`src/rtl/rggen_rtl_pkg.sv`:
```
// Shared rggen types: bus status encoding and the AXI4-Lite bridge FSM states.
package rggen_rtl_pkg;
  typedef enum logic [1:0] {
    RGGEN_OKAY         = 2'b00,
    RGGEN_EXOKAY       = 2'b01,
    RGGEN_SLAVE_ERROR  = 2'b10,
    RGGEN_DECODE_ERROR = 2'b11
  } rggen_status;

  typedef enum logic [1:0] {
    RGGEN_AXI4LITE_IDLE     = 2'd0,
    RGGEN_AXI4LITE_ACCESS   = 2'd1,
    RGGEN_AXI4LITE_RESPONSE = 2'd2
  } rggen_axi4lite_bridge_state;
endpackage

```
`src/rtl/rggen_bus_if.sv`:
```
// Single-request register bus between a protocol bridge and the register adapter.
interface rggen_bus_if #(
  parameter int ADDRESS_WIDTH = 8,
  parameter int BUS_WIDTH     = 32
);
  logic                       valid;
  logic [ADDRESS_WIDTH-1:0]   address;
  logic                       write;
  logic [BUS_WIDTH-1:0]       write_data;
  logic [BUS_WIDTH/8-1:0]     strobe;
  logic                       ready;
  rggen_rtl_pkg::rggen_status status;
  logic [BUS_WIDTH-1:0]       read_data;

  modport master (
    output valid, address, write, write_data, strobe,
    input  ready, status, read_data
  );

  modport slave (
    input  valid, address, write, write_data, strobe,
    output ready, status, read_data
  );
endinterface

```
`src/rtl/rggen_request_holder.sv`:
```
// One-deep valid/ready capture register; holds a request until the consumer clears it.
module rggen_request_holder #(
  parameter int WIDTH = 8
) (
  input  logic             i_clk,
  input  logic             i_rst_n,
  input  logic             i_valid,
  output logic             o_ready,
  input  logic [WIDTH-1:0] i_data,
  input  logic             i_clear,
  output logic             o_full,
  output logic [WIDTH-1:0] o_data
);
  logic             full;
  logic [WIDTH-1:0] data;

  // clear only arrives while full, when ready is already low, so it never races a capture
  always_ff @(posedge i_clk or negedge i_rst_n) begin
    if (!i_rst_n) begin
      full <= 1'b0;
      data <= '0;
    end else if (i_clear) begin
      full <= 1'b0;
    end else if (i_valid && !full) begin
      full <= 1'b1;
      data <= i_data;
    end
  end

  assign o_ready = !full;
  assign o_full  = full;
  assign o_data  = data;
endmodule

```
`src/rtl/rggen_axi4lite_bridge.sv`:
```
// AXI4-Lite slave to rggen_bus_if master; one transaction in flight, round-robin read/write.
module rggen_axi4lite_bridge
  import rggen_rtl_pkg::*;
#(
  parameter int ADDRESS_WIDTH = 8,
  parameter int BUS_WIDTH     = 32
) (
  input  logic                     i_clk,
  input  logic                     i_rst_n,
  input  logic                     i_awvalid,
  output logic                     o_awready,
  input  logic [ADDRESS_WIDTH-1:0] i_awaddr,
  input  logic                     i_wvalid,
  output logic                     o_wready,
  input  logic [BUS_WIDTH-1:0]     i_wdata,
  input  logic [BUS_WIDTH/8-1:0]   i_wstrb,
  output logic                     o_bvalid,
  input  logic                     i_bready,
  output logic [1:0]               o_bresp,
  input  logic                     i_arvalid,
  output logic                     o_arready,
  input  logic [ADDRESS_WIDTH-1:0] i_araddr,
  output logic                     o_rvalid,
  input  logic                     i_rready,
  output logic [BUS_WIDTH-1:0]     o_rdata,
  output logic [1:0]               o_rresp,
  rggen_bus_if.master              bus_if
);
  localparam int STRB_W = BUS_WIDTH / 8;
  localparam int LSB    = $clog2(STRB_W);
  localparam logic [ADDRESS_WIDTH-1:0] ADDR_MASK = ~ADDRESS_WIDTH'((1 << LSB) - 1);

  rggen_axi4lite_bridge_state state;

  logic                      aw_full, w_full, ar_full;
  logic [ADDRESS_WIDTH-1:0]  aw_addr, ar_addr;
  logic [STRB_W+BUS_WIDTH-1:0] w_bundle;
  logic [BUS_WIDTH-1:0]      w_data;
  logic [STRB_W-1:0]         w_strb;
  logic                      wr_pend, rd_pend, grant_write, access_done;
  logic                      write_first;
  logic                      bus_valid, bus_write;
  logic [ADDRESS_WIDTH-1:0]  bus_address;
  logic [BUS_WIDTH-1:0]      bus_wdata;
  logic [STRB_W-1:0]         bus_strobe;
  logic                      bvalid, rvalid;
  rggen_status               resp;
  logic [BUS_WIDTH-1:0]      rdata;

  assign access_done = (state == RGGEN_AXI4LITE_ACCESS) && bus_if.ready;

  rggen_request_holder #(.WIDTH(ADDRESS_WIDTH)) u_aw (
    .i_clk   (i_clk),
    .i_rst_n (i_rst_n),
    .i_valid (i_awvalid),
    .o_ready (o_awready),
    .i_data  (i_awaddr),
    .i_clear (access_done && bus_write),
    .o_full  (aw_full),
    .o_data  (aw_addr)
  );

  rggen_request_holder #(.WIDTH(STRB_W + BUS_WIDTH)) u_w (
    .i_clk   (i_clk),
    .i_rst_n (i_rst_n),
    .i_valid (i_wvalid),
    .o_ready (o_wready),
    .i_data  ({i_wstrb, i_wdata}),
    .i_clear (access_done && bus_write),
    .o_full  (w_full),
    .o_data  (w_bundle)
  );

  rggen_request_holder #(.WIDTH(ADDRESS_WIDTH)) u_ar (
    .i_clk   (i_clk),
    .i_rst_n (i_rst_n),
    .i_valid (i_arvalid),
    .o_ready (o_arready),
    .i_data  (i_araddr),
    .i_clear (access_done && !bus_write),
    .o_full  (ar_full),
    .o_data  (ar_addr)
  );

  assign w_data      = w_bundle[BUS_WIDTH-1:0];
  assign w_strb      = w_bundle[STRB_W+BUS_WIDTH-1:BUS_WIDTH];
  assign wr_pend     = aw_full && w_full;
  assign rd_pend     = ar_full;
  assign grant_write = wr_pend && (!rd_pend || write_first);

  always_ff @(posedge i_clk or negedge i_rst_n) begin
    if (!i_rst_n) begin
      state       <= RGGEN_AXI4LITE_IDLE;
      write_first <= 1'b1;
      bus_valid   <= 1'b0;
      bus_write   <= 1'b0;
      bus_address <= '0;
      bus_wdata   <= '0;
      bus_strobe  <= '0;
      bvalid      <= 1'b0;
      rvalid      <= 1'b0;
      resp        <= RGGEN_OKAY;
      rdata       <= '0;
    end else begin
      case (state)
        RGGEN_AXI4LITE_IDLE: begin
          if (wr_pend || rd_pend) begin
            state     <= RGGEN_AXI4LITE_ACCESS;
            bus_valid <= 1'b1;
            if (grant_write) begin
              bus_write   <= 1'b1;
              bus_address <= aw_addr & ADDR_MASK;
              bus_wdata   <= w_data;
              bus_strobe  <= w_strb;
            end else begin
              bus_write   <= 1'b0;
              bus_address <= ar_addr & ADDR_MASK;
              bus_wdata   <= '0;
              bus_strobe  <= '1;
            end
            // priority only rotates when the two sides actually contend
            if (wr_pend && rd_pend) write_first <= !write_first;
          end
        end
        RGGEN_AXI4LITE_ACCESS: begin
          if (bus_if.ready) begin
            state     <= RGGEN_AXI4LITE_RESPONSE;
            bus_valid <= 1'b0;
            resp      <= bus_if.status;
            rdata     <= bus_write ? '0 : bus_if.read_data;
            bvalid    <= bus_write;
            rvalid    <= !bus_write;
          end
        end
        RGGEN_AXI4LITE_RESPONSE: begin
          if ((bvalid && i_bready) || (rvalid && i_rready)) begin
            state  <= RGGEN_AXI4LITE_IDLE;
            bvalid <= 1'b0;
            rvalid <= 1'b0;
          end
        end
        default: state <= RGGEN_AXI4LITE_IDLE;
      endcase
    end
  end

  assign bus_if.valid      = bus_valid;
  assign bus_if.address    = bus_address;
  assign bus_if.write      = bus_write;
  assign bus_if.write_data = bus_wdata;
  assign bus_if.strobe     = bus_strobe;
  assign o_bvalid          = bvalid;
  assign o_rvalid          = rvalid;
  assign o_bresp           = resp;
  assign o_rresp           = resp;
  assign o_rdata           = rdata;
endmodule

```
`src/flat_wrapper.sv`:
```
// flat-port wrapper written by rule: the top's interface ports become plain ports
module rggen_axi4lite_bridge_flat import rggen_rtl_pkg::*;
#(
  parameter int ADDRESS_WIDTH = 8,
  parameter int BUS_WIDTH     = 32
)
  (i_clk, i_rst_n, i_awvalid, o_awready, i_awaddr, i_wvalid, o_wready, i_wdata, i_wstrb, o_bvalid, i_bready, o_bresp, i_arvalid, o_arready, i_araddr, o_rvalid, i_rready, o_rdata, o_rresp, bus_if_valid, bus_if_address, bus_if_write, bus_if_write_data, bus_if_strobe, bus_if_ready, bus_if_status, bus_if_read_data);
  rggen_bus_if #(.ADDRESS_WIDTH(ADDRESS_WIDTH), .BUS_WIDTH(BUS_WIDTH)) bus_if_i ();
  input  logic i_clk;
  input  logic i_rst_n;
  input  logic i_awvalid;
  output logic o_awready;
  input  logic [ADDRESS_WIDTH-1:0] i_awaddr;
  input  logic i_wvalid;
  output logic o_wready;
  input  logic [BUS_WIDTH-1:0] i_wdata;
  input  logic [BUS_WIDTH/8-1:0] i_wstrb;
  output logic o_bvalid;
  input  logic i_bready;
  output logic [1:0] o_bresp;
  input  logic i_arvalid;
  output logic o_arready;
  input  logic [ADDRESS_WIDTH-1:0] i_araddr;
  output logic o_rvalid;
  input  logic i_rready;
  output logic [BUS_WIDTH-1:0] o_rdata;
  output logic [1:0] o_rresp;
  output wire logic [$bits(bus_if_i.valid)-1:0] bus_if_valid;
  output wire logic [$bits(bus_if_i.address)-1:0] bus_if_address;
  output wire logic [$bits(bus_if_i.write)-1:0] bus_if_write;
  output wire logic [$bits(bus_if_i.write_data)-1:0] bus_if_write_data;
  output wire logic [$bits(bus_if_i.strobe)-1:0] bus_if_strobe;
  input wire logic [$bits(bus_if_i.ready)-1:0] bus_if_ready;
  input wire logic [$bits(bus_if_i.status)-1:0] bus_if_status;
  input wire logic [$bits(bus_if_i.read_data)-1:0] bus_if_read_data;
  assign bus_if_valid = bus_if_i.valid;
  assign bus_if_address = bus_if_i.address;
  assign bus_if_write = bus_if_i.write;
  assign bus_if_write_data = bus_if_i.write_data;
  assign bus_if_strobe = bus_if_i.strobe;
  assign bus_if_i.ready = bus_if_ready;
  assign bus_if_i.status = bus_if_status;
  assign bus_if_i.read_data = bus_if_read_data;
  rggen_axi4lite_bridge #(.ADDRESS_WIDTH(ADDRESS_WIDTH), .BUS_WIDTH(BUS_WIDTH)) u_core (.i_clk(i_clk), .i_rst_n(i_rst_n), .i_awvalid(i_awvalid), .o_awready(o_awready), .i_awaddr(i_awaddr), .i_wvalid(i_wvalid), .o_wready(o_wready), .i_wdata(i_wdata), .i_wstrb(i_wstrb), .o_bvalid(o_bvalid), .i_bready(i_bready), .o_bresp(o_bresp), .i_arvalid(i_arvalid), .o_arready(o_arready), .i_araddr(i_araddr), .o_rvalid(o_rvalid), .i_rready(i_rready), .o_rdata(o_rdata), .o_rresp(o_rresp), .bus_if(bus_if_i));
endmodule
```
`config.mk`:
```
export PLATFORM = ihp-sg13g2
export DESIGN_NAME = rggen_axi4lite_bridge_flat
export DESIGN_NICKNAME = d
export VERILOG_FILES = /design/src/rtl/rggen_rtl_pkg.sv /design/src/rtl/rggen_bus_if.sv /design/src/rtl/rggen_request_holder.sv /design/src/rtl/rggen_axi4lite_bridge.sv /design/src/flat_wrapper.sv
export SDC_FILE = /design/constraint.sdc
export NUM_CORES = 1
export LEC_CHECK = 0
export ABC_AREA = 1
export BUFFER_PORTS_ARGS = -buffer_cell sg13g2_buf_1
export CAP_MARGIN = 40
export CORE_MARGIN = 22
export CORE_UTILIZATION = 52
export DETAILED_ROUTE_END_ITERATION = 10
export PLACE_DENSITY = 0.81
export SLEW_MARGIN = 25
export SYNTH_ARGS = -nofsm -noshare
export SYNTH_HDL_FRONTEND = slang
export SYNTH_SLANG_ARGS = --single-unit
```
`constraint.sdc`:
```
create_clock -name i_clk -period 0.95 [get_ports i_clk]
set_clock_uncertainty 0.05 [all_clocks]
set_input_delay 0.095 -clock i_clk [delete_from_list [all_inputs] [get_ports i_clk]]
set_output_delay 0.095 -clock i_clk [all_outputs]
set_load 0.01 [all_outputs]
```
==> qor.yml, run 1 <==
p_seq_frac: 0.412
synth_top_area_share: 0.617
yosys_warnings: 1
drc: 0
worstMarginPinSlew_ps: 255
holdPathStages: 4
final_cells: 1023
cp-start-kind: "register"
clk_pin_slew_ps: 30
rows: 37
final_hold_viol_count: 0
synth_compound_area_frac: 0.0367
preCtsSetupSlack_ps: -99.3
cts-root-buf: "buf_8"
final_nets: 1113
setup_ws_ps: -141
grt_max_degree: 17
dp_hpwl_um: 19000
numCtsBuffers: 49
finalCoreUtilization: 0.866
synth_comb_area_leader: "simple AND/OR/NAND/NOR gates"
violations: "fanout limit, setup timing"
synth_xor_area_frac: 0.00136
die_w_um: 187
finalSetupViolCount: 121
grt-ovfl-total: 0
multi_input_area_um2: 3490
drv_cap: 0
synth.area.mux_share: 0.00341
grt_pass1_vias: 5801
gp_routability_congestion: 0.537
yosysUniqueCellTypes: 22
wire_per_inst_um: 33.6
arrival_ps: 1280
hold_path_class: "primary input to register"
crit_path_end_kind: "register"
slew_violations: 0
layout-drive-gt1-share: 0.255
relSlewSlack: 0.898
period_share: 1.15
clkPwrFrac: 0.247
firstDrtPassIters: 5
core_um2: 19900
dp.cells: 854
tapCellCount: 0
powerDensity_nw_per_um2: 1690
outcome: "finished with violations"
crit_type: "register to register"
vias: 6415
pin_count: 181
ys_ff_latch: 134
yosysSeqAreaShare: 0.617
crit_path_start: "u_core.state[0]$_DFFE_PN0P_"
netlist_area_um2: 10600
min_period_ps: 1090
clock_sinks: 134
fmax_ghz: 0.917
grt_pass1_wl_um: 42600
clk_path_buf_depth: 3
hold_start: "i_wdata[7]"
htreeDepth: 5
cts_tree: "done"
crit_fanout: 7
yosys-top-cells-area: "dfrbpq_1 (62%), nand2_1 (14%), nand3_1 (8.2%), nand2_2 (3.5%), o21ai_1 (3.2%)"
drt-total-wl_um: 34400
dpl_cell_area_um2: 12500
drt-vias-per-instance: 6.27
power_frac_comb: 0.341
fillers: 501
r2r-start: "u_core.state[0]$_DFFE_PN0P_"
wl_metal4_um: 3860
clk_latency_ps: 360
port_buffers: 174
wl_metal3_um: 11500
swShare: 0.274
fin_area_um2: 17300
grt_setup_unrepaired: "yes"
cp.required_ps: 1140
peakVddDrop_mv: 40.4
p_sw_mw: 7.99
synth-simple-area-share: 0.260
r2r_cells: 9
p_int_mw: 21.2
synth_top_cell_by_area: "dfrbpq_1"
start_util: 0.533
seq_area_um2: 6570
antenna_left: 0
drv_fanout: 1
first_iter_violations: 449
synthCells: 617
design.die.area_um2: 35000
wl_metal2_um: 19000
track_usage: 0.110
antenna_found_initial: 0
antennaDiodeCount: 0
syn_area_per_cell_um2: 17.2
die_h_um: 187
syn2layout_area_growth_pct: 62.3
p_leak_nw: 395
## state kept, by name, indices dropped and copies added (netlist names)
name	count
u_core.write_first	1
u_core.o_bvalid	1
u_core.bus_if.valid	1
u_core.bus_if.write	1
u_core.bus_if.write_data	32
u_core.u_ar.o_data	6
u_core.o_rdata	32
u_core.u_ar.o_full	1
u_core.u_w.o_data	36
u_core.o_bresp	2
u_core.o_rvalid	1
u_core.u_w.o_full	1
u_core.bus_if.strobe	4
u_core.u_aw.o_data	6
u_core.state	2
u_core.u_aw.o_full	1
u_core.bus_if.address	6
## per-stage QoR
stage | setup TNS (ps) | power [mW] | hold WS [ps]
final | -6780 | 29.1 | 230
after global routing | -12610 | 30.2 | 213
after CTS | -1420 | 25.5 | 204
after detailed placement | -5960 | 17.8 | 215
after global placement | -3320 | 17.4 | 214
after floorplan | 0 | 15.2 | 126
## routing by layer
metal	share of wire	global-route usage
Metal4	0.11	0.0121
Metal3	0.33	0.134
Metal2	0.55	0.319
Metal5	0.0013	0
## cell usage after synthesis
cell	count
a21o_1	1
a21oi_1	2
a21oi_2	1
buf_1	9
buf_2	13
buf_4	9
buf_8	9
dfrbpq_1	134
inv_1	54
inv_2	3
inv_4	1
mux2_1	2
nand2_1	203
nand2_2	34
nand3_1	96
nor2_1	2
nor2_2	2
nor2b_1	1
nor3_1	1
o21ai_1	38
tielo	1
xor2_1	1
## path summary, 6_finish.rpt
path                       slack (ps)                                        to
min in group asynchronous         360          u_core.u_w.o_data[3]$_DFFE_PN0P_
max in group asynchronous         110  u_core.bus_if.write_data[24]$_DFFE_PN0P_
max                              -140         u_core.u_ar.o_data[7]$_DFFE_PN0P_
max reg2reg                      -140         u_core.u_ar.o_data[7]$_DFFE_PN0P_
min reg2reg                       230  u_core.bus_if.write_data[29]$_DFFE_PN0P_
min                               230          u_core.u_w.o_data[7]$_DFFE_PN0P_
## cell usage in the layout (no fill, tap or decap)
| master | count |
|---|---|
| nand2_1 | 128 |
| nor3_1 | 1 |
| dlygate4sd3_1 | 89 |
| dfrbpq_1 | 129 |
| buf_1 | 215 |
| xor2_1 | 1 |
| nand2_2 | 109 |
| inv_2 | 5 |
| inv_8 | 1 |
| inv_16 | 1 |
| buf_8 | 65 |
| buf_4 | 8 |
| nand3_1 | 96 |
| nor2_2 | 3 |
| tielo | 2 |
| nor2b_1 | 1 |
| buf_2 | 19 |
| mux2_1 | 2 |
| inv_4 | 1 |
| nor2_1 | 1 |
| dfrbpq_2 | 5 |
| inv_1 | 56 |
| a21oi_1 | 2 |
| o21ai_1 | 38 |
| a21o_1 | 1 |
| buf_16 | 43 |
| a21oi_2 | 1 |
## power by group through the flow
stage | Combinational [mW] | Clock (mW) | Sequential [mW]
4_1_cts | 6.63 | 7.09 | 11.8
5_1_grt | 10.6 | 7.47 | 12.1
3_3_place_gp | 5.68 | 0 | 11.7
2_1_floorplan | 3.26 | 0 | 11.9
6_report | 9.94 | 7.20 | 12.0
3_5_place_dp | 5.97 | 0 | 11.8
## cell type report
class                      count  share of cell area
sequential                   134               0.381
timing repair buffer         390               0.306
multi-input combinational    384               0.202
clock buffer                  49              0.0871
inverter                      58              0.0215
clock inverter                 6             0.00189
tie                            2            0.000841
## critical path: stages (launching register included)
cell,delay [ps]
dfrbpq_2,200
inv_4,30
nor2_2,50
buf_2,90
nand3_1,110
buf_2,120
buf_8,90
nand2_2,100
nand2_2,80
nand2_1,50
## cells by family (layout without fill, tap and decap cells)
group,Yosys count,after routing
and+or+nand+nor,339,339
DFF,134,134
buffers and inverters,98,503
AOI/OAI and AO/OA,42,42
muxes,2,2
other,1,2
xor gates and xnor gates,1,1
## what timing repair did
| action | CTS | global route |
|---|---|---|
| pin swaps | 6 | 41 |
| setup endpoints to repair | 122 | 130 |
| hold endpoints to repair | 88 | 0 |
| resized for setup | 40 | 159 |
| setup buffers | 11 | 16 |
| hold buffers | 89 | 0 |
Power figures use the tool's default switching activity.
==> run 2: changes to the inputs <==
--- a/config.mk
+++ b/config.mk
@@ -8,10 +8,12 @@
 export ABC_AREA = 1
 export BUFFER_PORTS_ARGS = -buffer_cell sg13g2_buf_1
 export CAP_MARGIN = 40
+export CELL_PAD_IN_SITES_DETAIL_PLACEMENT = 0
+export CELL_PAD_IN_SITES_GLOBAL_PLACEMENT = 2
 export CORE_MARGIN = 22
-export CORE_UTILIZATION = 52
+export CORE_UTILIZATION = 34
 export DETAILED_ROUTE_END_ITERATION = 10
-export PLACE_DENSITY = 0.81
+export PLACE_DENSITY = 0.87
 export SLEW_MARGIN = 25
 export SYNTH_ARGS = -nofsm -noshare
 export SYNTH_HDL_FRONTEND = slang
==> run 2 against run 1 <==
The flow still finishes with violations (fanout limit, setup timing). Via count down 19%. Worst hold slack worse by 120 ps. Count of clock-buffer cells in the layout stayed put. Setup slack better by 45 ps. Critical path depth up 2. Die area up 39%. Combinational power is 17% lower. Routed wire length down 25%. Critical endpoint is now u_core.state[0]$_DFFE_PN0P_. Largest cell class unchanged.
==> qor.yml, run 2 (synthesis gave the netlist of run 1 again) <==
p_seq_frac: 0.435  # +0.023
grt_max_degree: 17  # unchanged
rows: 46  # +24%
crit_path_cell_trace: "inv_2, nor2_2, buf_2, buf_1, buf_1, buf_1, buf_1, buf_1, buf_1, inv_1, o21ai_1"
period_share: 1.10  # -0.0471
cp.buffers_inverters: 9  # +5
htreeDepth: 5  # unchanged
antenna_left: 0  # unchanged
clock_sinks: 134  # unchanged
numCtsBuffers: 49  # unchanged
antenna_found_initial: 0  # unchanged
wl_metal3_um: 10100  # -12%
final_cells: 1035  # +1.2%
drt-vias-per-instance: 5.01  # -20%
power_frac_comb: 0.305  # -0.036
total_power_mw: 27.1  # -7.0%
crit_type: "register to register"
dpl_cell_area_um2: 12800  # +2.3%
finalSetupViolCount: 99  # -18%
powerDensity_nw_per_um2: 1600  # -5.5%
finalSetupTns_ps: -2640  # +4140 ps
final_cell_mix: "buf_1 (223), nand2_1 (161), dfrbpq_1 (130)"
path_delay_family: "buffers and inverters"
core_um2: 30700  # +54%
grt_setup_unrepaired: "yes"
clk_latency_ps: 370  # about the same
min_period_ps: 1050  # -44.8 ps
firstDrtPassIters: 4  # -1
drc: 0  # unchanged
preCtsSetupSlack_ps: -132  # -32.5 ps
syn2layout_area_growth_pct: 59.8
cts-root-buf: "buf_8"
crit_fanout: 2  # -5
setup_ws_ps: -96.3  # +44.8 ps
fillers: 1645  # +230%
grt_pass1_vias: 5592  # -3.6%
clk_path_buf_depth: 3  # unchanged
track_usage: 0.0715  # -0.0387
largest_reg_flops: 36  # unchanged
hold_path_class: "primary input to register"
swShare: 0.247  # -0.0272
finalCoreUtilization: 0.553  # -0.313
final_nets: 1125  # +1.1%
cp_common_cell: "buf_1"
wl_metal4_um: 436  # -89%
design.die.area_um2: 48800  # +39%
fin_area_um2: 17000  # -1.6%
drv_cap: 0  # unchanged
die_w_um: 221  # +18%
cp.required_ps: 1140  # about the same
max_stage_delay_ps: 180  # -20 ps
first_iter_violations: 167  # -63%
gp_routability_congestion: 0.546  # +1.7%
cts_tree: "done"
crit_path_end_kind: "register"
final_common_cell: "buf_1"
holdWs_ps: 113  # -117 ps
layout-drive-gt1-share: 0.222  # -0.0329
cp-start-kind: "register"
peakVddDrop_mv: 19.3  # -52%
clk_pin_slew_ps: 20  # about the same
pin_count: 181  # unchanged
tapCellCount: 0  # unchanged
wire_per_inst_um: 24.8  # -26%
violations: "fanout limit, setup timing"
arrival_ps: 1230  # -50 ps
worstMarginPinSlew_ps: 227  # -27.9 ps
p_sw_mw: 6.69  # -16%
port_buffers: 174  # unchanged
grt-ovfl-total: 0  # unchanged
final_hold_viol_count: 0  # unchanged
vias: 5186  # -19%
die_h_um: 221  # +18%
wl_metal2_um: 15100  # -21%
relSlewSlack: 0.909  # +0.0111
p_int_mw: 20.4  # -3.5%
clkPwrFrac: 0.260  # +0.013
p_leak_nw: 1020  # +160%
fmax_ghz: 0.956  # +4.3%
grt_pass1_wl_um: 39000  # -8.5%
antennaDiodeCount: 0  # unchanged
slew_violations: 0  # unchanged
start_util: 0.346  # -0.187
outcome: "finished with violations"
drv_fanout: 1  # unchanged
drt-total-wl_um: 25600  # -25%
dp_hpwl_um: 19100  # +0.40%
slowest_stage: "dfrbpq_1"
dp.cells: 863  # +1.1%
-- run 2: changes by cell type in the layout (fill, tap and decap cells not counted) --
cell	before	now
nor2_1	1	2
nand2_2	109	76
buf_8	65	71
buf_2	19	24
nor2_2	3	2
dfrbpq_1	129	130
buf_16	43	34
inv_8	1	2
buf_1	215	223
inv_16	1	0
nand2_1	128	161
buf_4	8	10
dfrbpq_2	5	4
-- run 2: area by class of cell --
class	count	area, µm²	share of cell area
Clock buffer	49	1500	0.0885
Clock inverter	6	32.7	0.00192
Inverter	58	356	0.0209
Multi-Input combinational cell	384	3360	0.198
Sequential cell	134	6570	0.387
Tie cell	2	14.5	0.000854
Timing Repair Buffer	402	5150	0.303
-- run 2: repair_timing --
item / CTS / global route
setup buffers: 24 / 11
hold buffers: 89 / 0
pin swaps: 27 / 8
setup endpoints to repair: 113 / 133
resized for setup: 82 / 54
endpoints found under the hold margin: 89 / 0
-- run 2: routing by layer --
metal	vias to the layer above	track usage	part of all wire
Metal1	2887	-	-
Metal5	-	0	0
Metal3	68	0.103	0.40
Metal4	0	0	0.017
Metal2	2231	0.194	0.59
-- run 2: final timing paths --
check,from,endpoint,slack (ps),cells past startpoint
min in group asynchronous,i_rst_n,u_core.o_rdata[28]$_DFFE_PN0P_,350,3
worst min register to register,u_core.bus_if.write_data[29]$_DFFE_PN0P_,u_core.bus_if.write_data[29]$_DFFE_PN0P_,230,2
max in group asynchronous,i_rst_n,u_core.bus_if.write_data[30]$_DFFE_PN0P_,210,5
worst min-delay path,bus_if_ready,u_core.o_rdata[21]$_DFFE_PN0P_,110,5
worst max register to register,u_core.state[0]$_DFFE_PN0P_,u_core.state[0]$_DFFE_PN0P_,-100,11
worst max-delay path,u_core.state[0]$_DFFE_PN0P_,u_core.state[0]$_DFFE_PN0P_,-100,11
-- run 2: worst min-delay path, cell delays in order --
cell and delay (ps):
buf_1 90, nand3_1 60, buf_4 110, buf_16 90, o21ai_1 50
-- run 2: power groups by stage --
stage               clock, mW  combinational, mW  sequential (mW)
floorplan                   0               3.26             11.9
global placement            0               6.18             11.8
detailed placement          0               6.24             11.8
CTS                      7.15               7.83             11.8
global route             7.43               9.06             12.0
finish                   7.06               8.26             11.8
==> run 3: changes to the inputs <==
--- a/config.mk
+++ b/config.mk
@@ -14,6 +14,7 @@
 export CORE_UTILIZATION = 34
 export DETAILED_ROUTE_END_ITERATION = 10
 export PLACE_DENSITY = 0.87
+export SKIP_LAST_GASP = 1
 export SLEW_MARGIN = 25
 export SYNTH_ARGS = -nofsm -noshare
 export SYNTH_HDL_FRONTEND = slang
==> run 3 against run 2 <==
The run still ends with fanout limit, setup timing unresolved. First-iteration DRC count increased by 13%. Final cell count about the same. Cell area unchanged. Critical endpoint unchanged.
==> qor.yml, run 3 (synthesis gave the netlist of run 1 again) <==
slowest_stage: "dfrbpq_1"
fmax_ghz: 0.954  # -0.14%
cts-root-buf: "buf_8"
p_int_mw: 20.4  # about the same
first_iter_violations: 188  # +13%
htreeDepth: 5  # unchanged
p_seq_frac: 0.435  # about the same
start_util: 0.346  # unchanged
wl_metal2_um: 15300  # +1.7%
final_nets: 1126  # +0.089%
r2r-end: "u_core.state[0]$_DFFE_PN0P_"
grt_pass1_vias: 5591  # -0.018%
crit_path_end_kind: "register"
rows: 46  # unchanged
power_frac_comb: 0.305  # about the same
period_share: 1.10  # +0.00153
cp.required_ps: 1140  # about the same
die_w_um: 221  # unchanged
core_um2: 30700  # unchanged
final_hold_viol_count: 0  # unchanged
cp-start-kind: "register"
drt-vias-per-instance: 5.00  # -0.29%
p_sw_mw: 6.67  # -0.30%
violations: "fanout limit, setup timing"
r2r_slack_ps: -100  # about the same
drv_fanout: 1  # unchanged
wl_metal4_um: 230  # -47%
antenna_left: 0  # unchanged
total_power_mw: 27.1  # about the same
layout-drive-gt1-share: 0.223  # +0.000751
seq_area_um2: 6570  # unchanged
max_stage_delay_ps: 190  # about the same
final_common_cell: "buf_1"
finalSetupViolCount: 117  # +18%
finalCoreUtilization: 0.553  # unchanged
clk_path_buf_depth: 3  # unchanged
preCtsSetupSlack_ps: -132  # unchanged
final_cell_mix: "buf_1 (224), nand2_1 (160), dfrbpq_1 (130)"
wire_per_inst_um: 24.7  # about the same
dp_hpwl_um: 19100  # unchanged
cp_common_cell: "buf_1"
drv_cap: 0  # unchanged
multi_input_area_um2: 3370  # +0.11%
hold_end: "u_core.o_rdata[21]$_DFFE_PN0P_"
crit_fanout: 2  # unchanged
vias: 5176  # -0.19%
fillers: 1650  # +0.30%
arrival_ps: 1240  # about the same
path_delay_family: "buffers and inverters"
min_period_ps: 1050  # +1.45 ps
clock_sinks: 134  # unchanged
grt_setup_unrepaired: "yes"
crit_path_cell_trace: "inv_2, nor2_2, buf_2, buf_1, buf_1, buf_1, buf_1, buf_1, buf_1, inv_1, o21ai_1"
grt_max_degree: 17  # unchanged
numCtsBuffers: 49  # unchanged
port_buffers: 174  # unchanged
swShare: 0.246  # -0.000697
antenna_found_initial: 0  # unchanged
r2r-start: "u_core.state[0]$_DFFE_PN0P_"
antennaDiodeCount: 0  # unchanged
hold_path_class: "primary input to register"
clkPwrFrac: 0.260  # about the same
peakVddDrop_mv: 15.6  # -19%
p_leak_nw: 1020  # -0.19%
syn2layout_area_growth_pct: 59.8  # unchanged
worstMarginPinSlew_ps: 230  # +2.73 ps
holdWs_ps: 108  # -4.73 ps
tapCellCount: 0  # unchanged
clk_pin_slew_ps: 20  # about the same
holdPathStages: 5  # unchanged
setup_ws_ps: -97.8  # -1.45 ps
crit_type: "register to register"
powerDensity_nw_per_um2: 1600  # about the same
hold_start: "bus_if_ready"
design.die.area_um2: 48800  # unchanged
slew_violations: 0  # unchanged
firstDrtPassIters: 4  # unchanged
fin_area_um2: 17000  # unchanged
relSlewSlack: 0.908  # -0.00109
largest_reg_flops: 36  # unchanged
drt-total-wl_um: 25600  # about the same
cp.buffers_inverters: 9  # unchanged
clk_latency_ps: 370  # about the same
pin_count: 181  # unchanged
dpl_cell_area_um2: 12800  # unchanged
gp_routability_congestion: 0.546  # unchanged
drc: 0  # unchanged
wl_metal3_um: 10100  # -0.36%
die_h_um: 221  # unchanged
grt_pass1_wl_um: 39000  # about the same
grt-ovfl-total: 0  # unchanged
r2r_cells: 11  # unchanged
track_usage: 0.0715  # about the same
cts_tree: "done"
outcome: "finished with violations"
[run 3: cell types whose count changed in the layout (fill, tap and decap cells not counted)]
cell / delta
inv_8: -1
buf_16: -1
nand2_1: -1
inv_4: +1
nand2_2: +1
buf_8: +3
buf_4: -2
buf_1: +1
[run 3: cell type report]
class / count / area share
clock buffers: 49 / 0.0885
inverters: 58 / 0.0205
tie cells: 2 / 0.000854
clock inverters: 6 / 0.00192
multi-input cells: 384 / 0.198
flip-flops and latches: 134 / 0.387
repair buffers: 403 / 0.303
[run 3: layer usage]
metal	global-route usage	vias up	part of all wire
Metal3	0.103	47	0.39
Metal5	0	-	0.00023
Metal2	0.193	2239	0.60
Metal1	-	2888	-
Metal4	0	2	0.0090
[run 3: per-stage QoR]
stage               setup TNS (ps)  cells
floorplan                        0    618
global placement             -5270    863
detailed placement           -5490    863
CTS                          -5320   1031
global route                -12570   1036
finish                       -3670   1036
[run 3: power by group through the flow]
stage	combinational (mW)	clock, mW	sequential, mW
after floorplan	3.26	0	11.9
after global placement	6.18	0	11.8
after detailed placement	6.24	0	11.8
after CTS	7.80	7.15	11.8
after global routing	9.07	7.43	12.0
final	8.26	7.05	11.8
[run 3: worst reg2reg max path, delay by kind of cell (launching register included)]
kind | cells | stage delay (ps)
compound gates | 1 | 60
flops | 1 | 190
buf+inv | 9 | 580
simple gates | 1 | 60
[run 3: repair_timing]
action / in CTS / in global routing
gates resized for setup: 73 / 63
pin swaps: 25 / 11
setup endpoints to repair: 113 / 134
hold endpoints to repair: 89 / 0
setup buffers: 24 / 12
hold buffers: 89 / 0
[run 3: worst max-delay path by stage]
stage,startpoint,end,slack (ps),depth (start not counted)
2_1_floorplan,u_core.state[0]$_DFFE_PN0P_,u_core.u_w.o_data[31]$_DFFE_PN0P_,70,9
3_5_place_dp,u_core.state[0]$_DFFE_PN0P_,u_core.u_w.o_data[4]$_DFFE_PN0P_,-130,9
5_1_grt,u_core.state[0]$_DFFE_PN0P_,u_core.u_w.o_data[19]$_DFFE_PN0P_,-170,9
6_report,u_core.state[0]$_DFFE_PN0P_,u_core.state[0]$_DFFE_PN0P_,-100,11
4_1_cts,u_core.state[0]$_DFFE_PN0P_,u_core.u_w.o_data[1]$_DFFE_PN0P_,-100,9
3_3_place_gp,u_core.state[0]$_DFFE_PN0P_,u_core.u_w.o_data[4]$_DFFE_PN0P_,-130,9
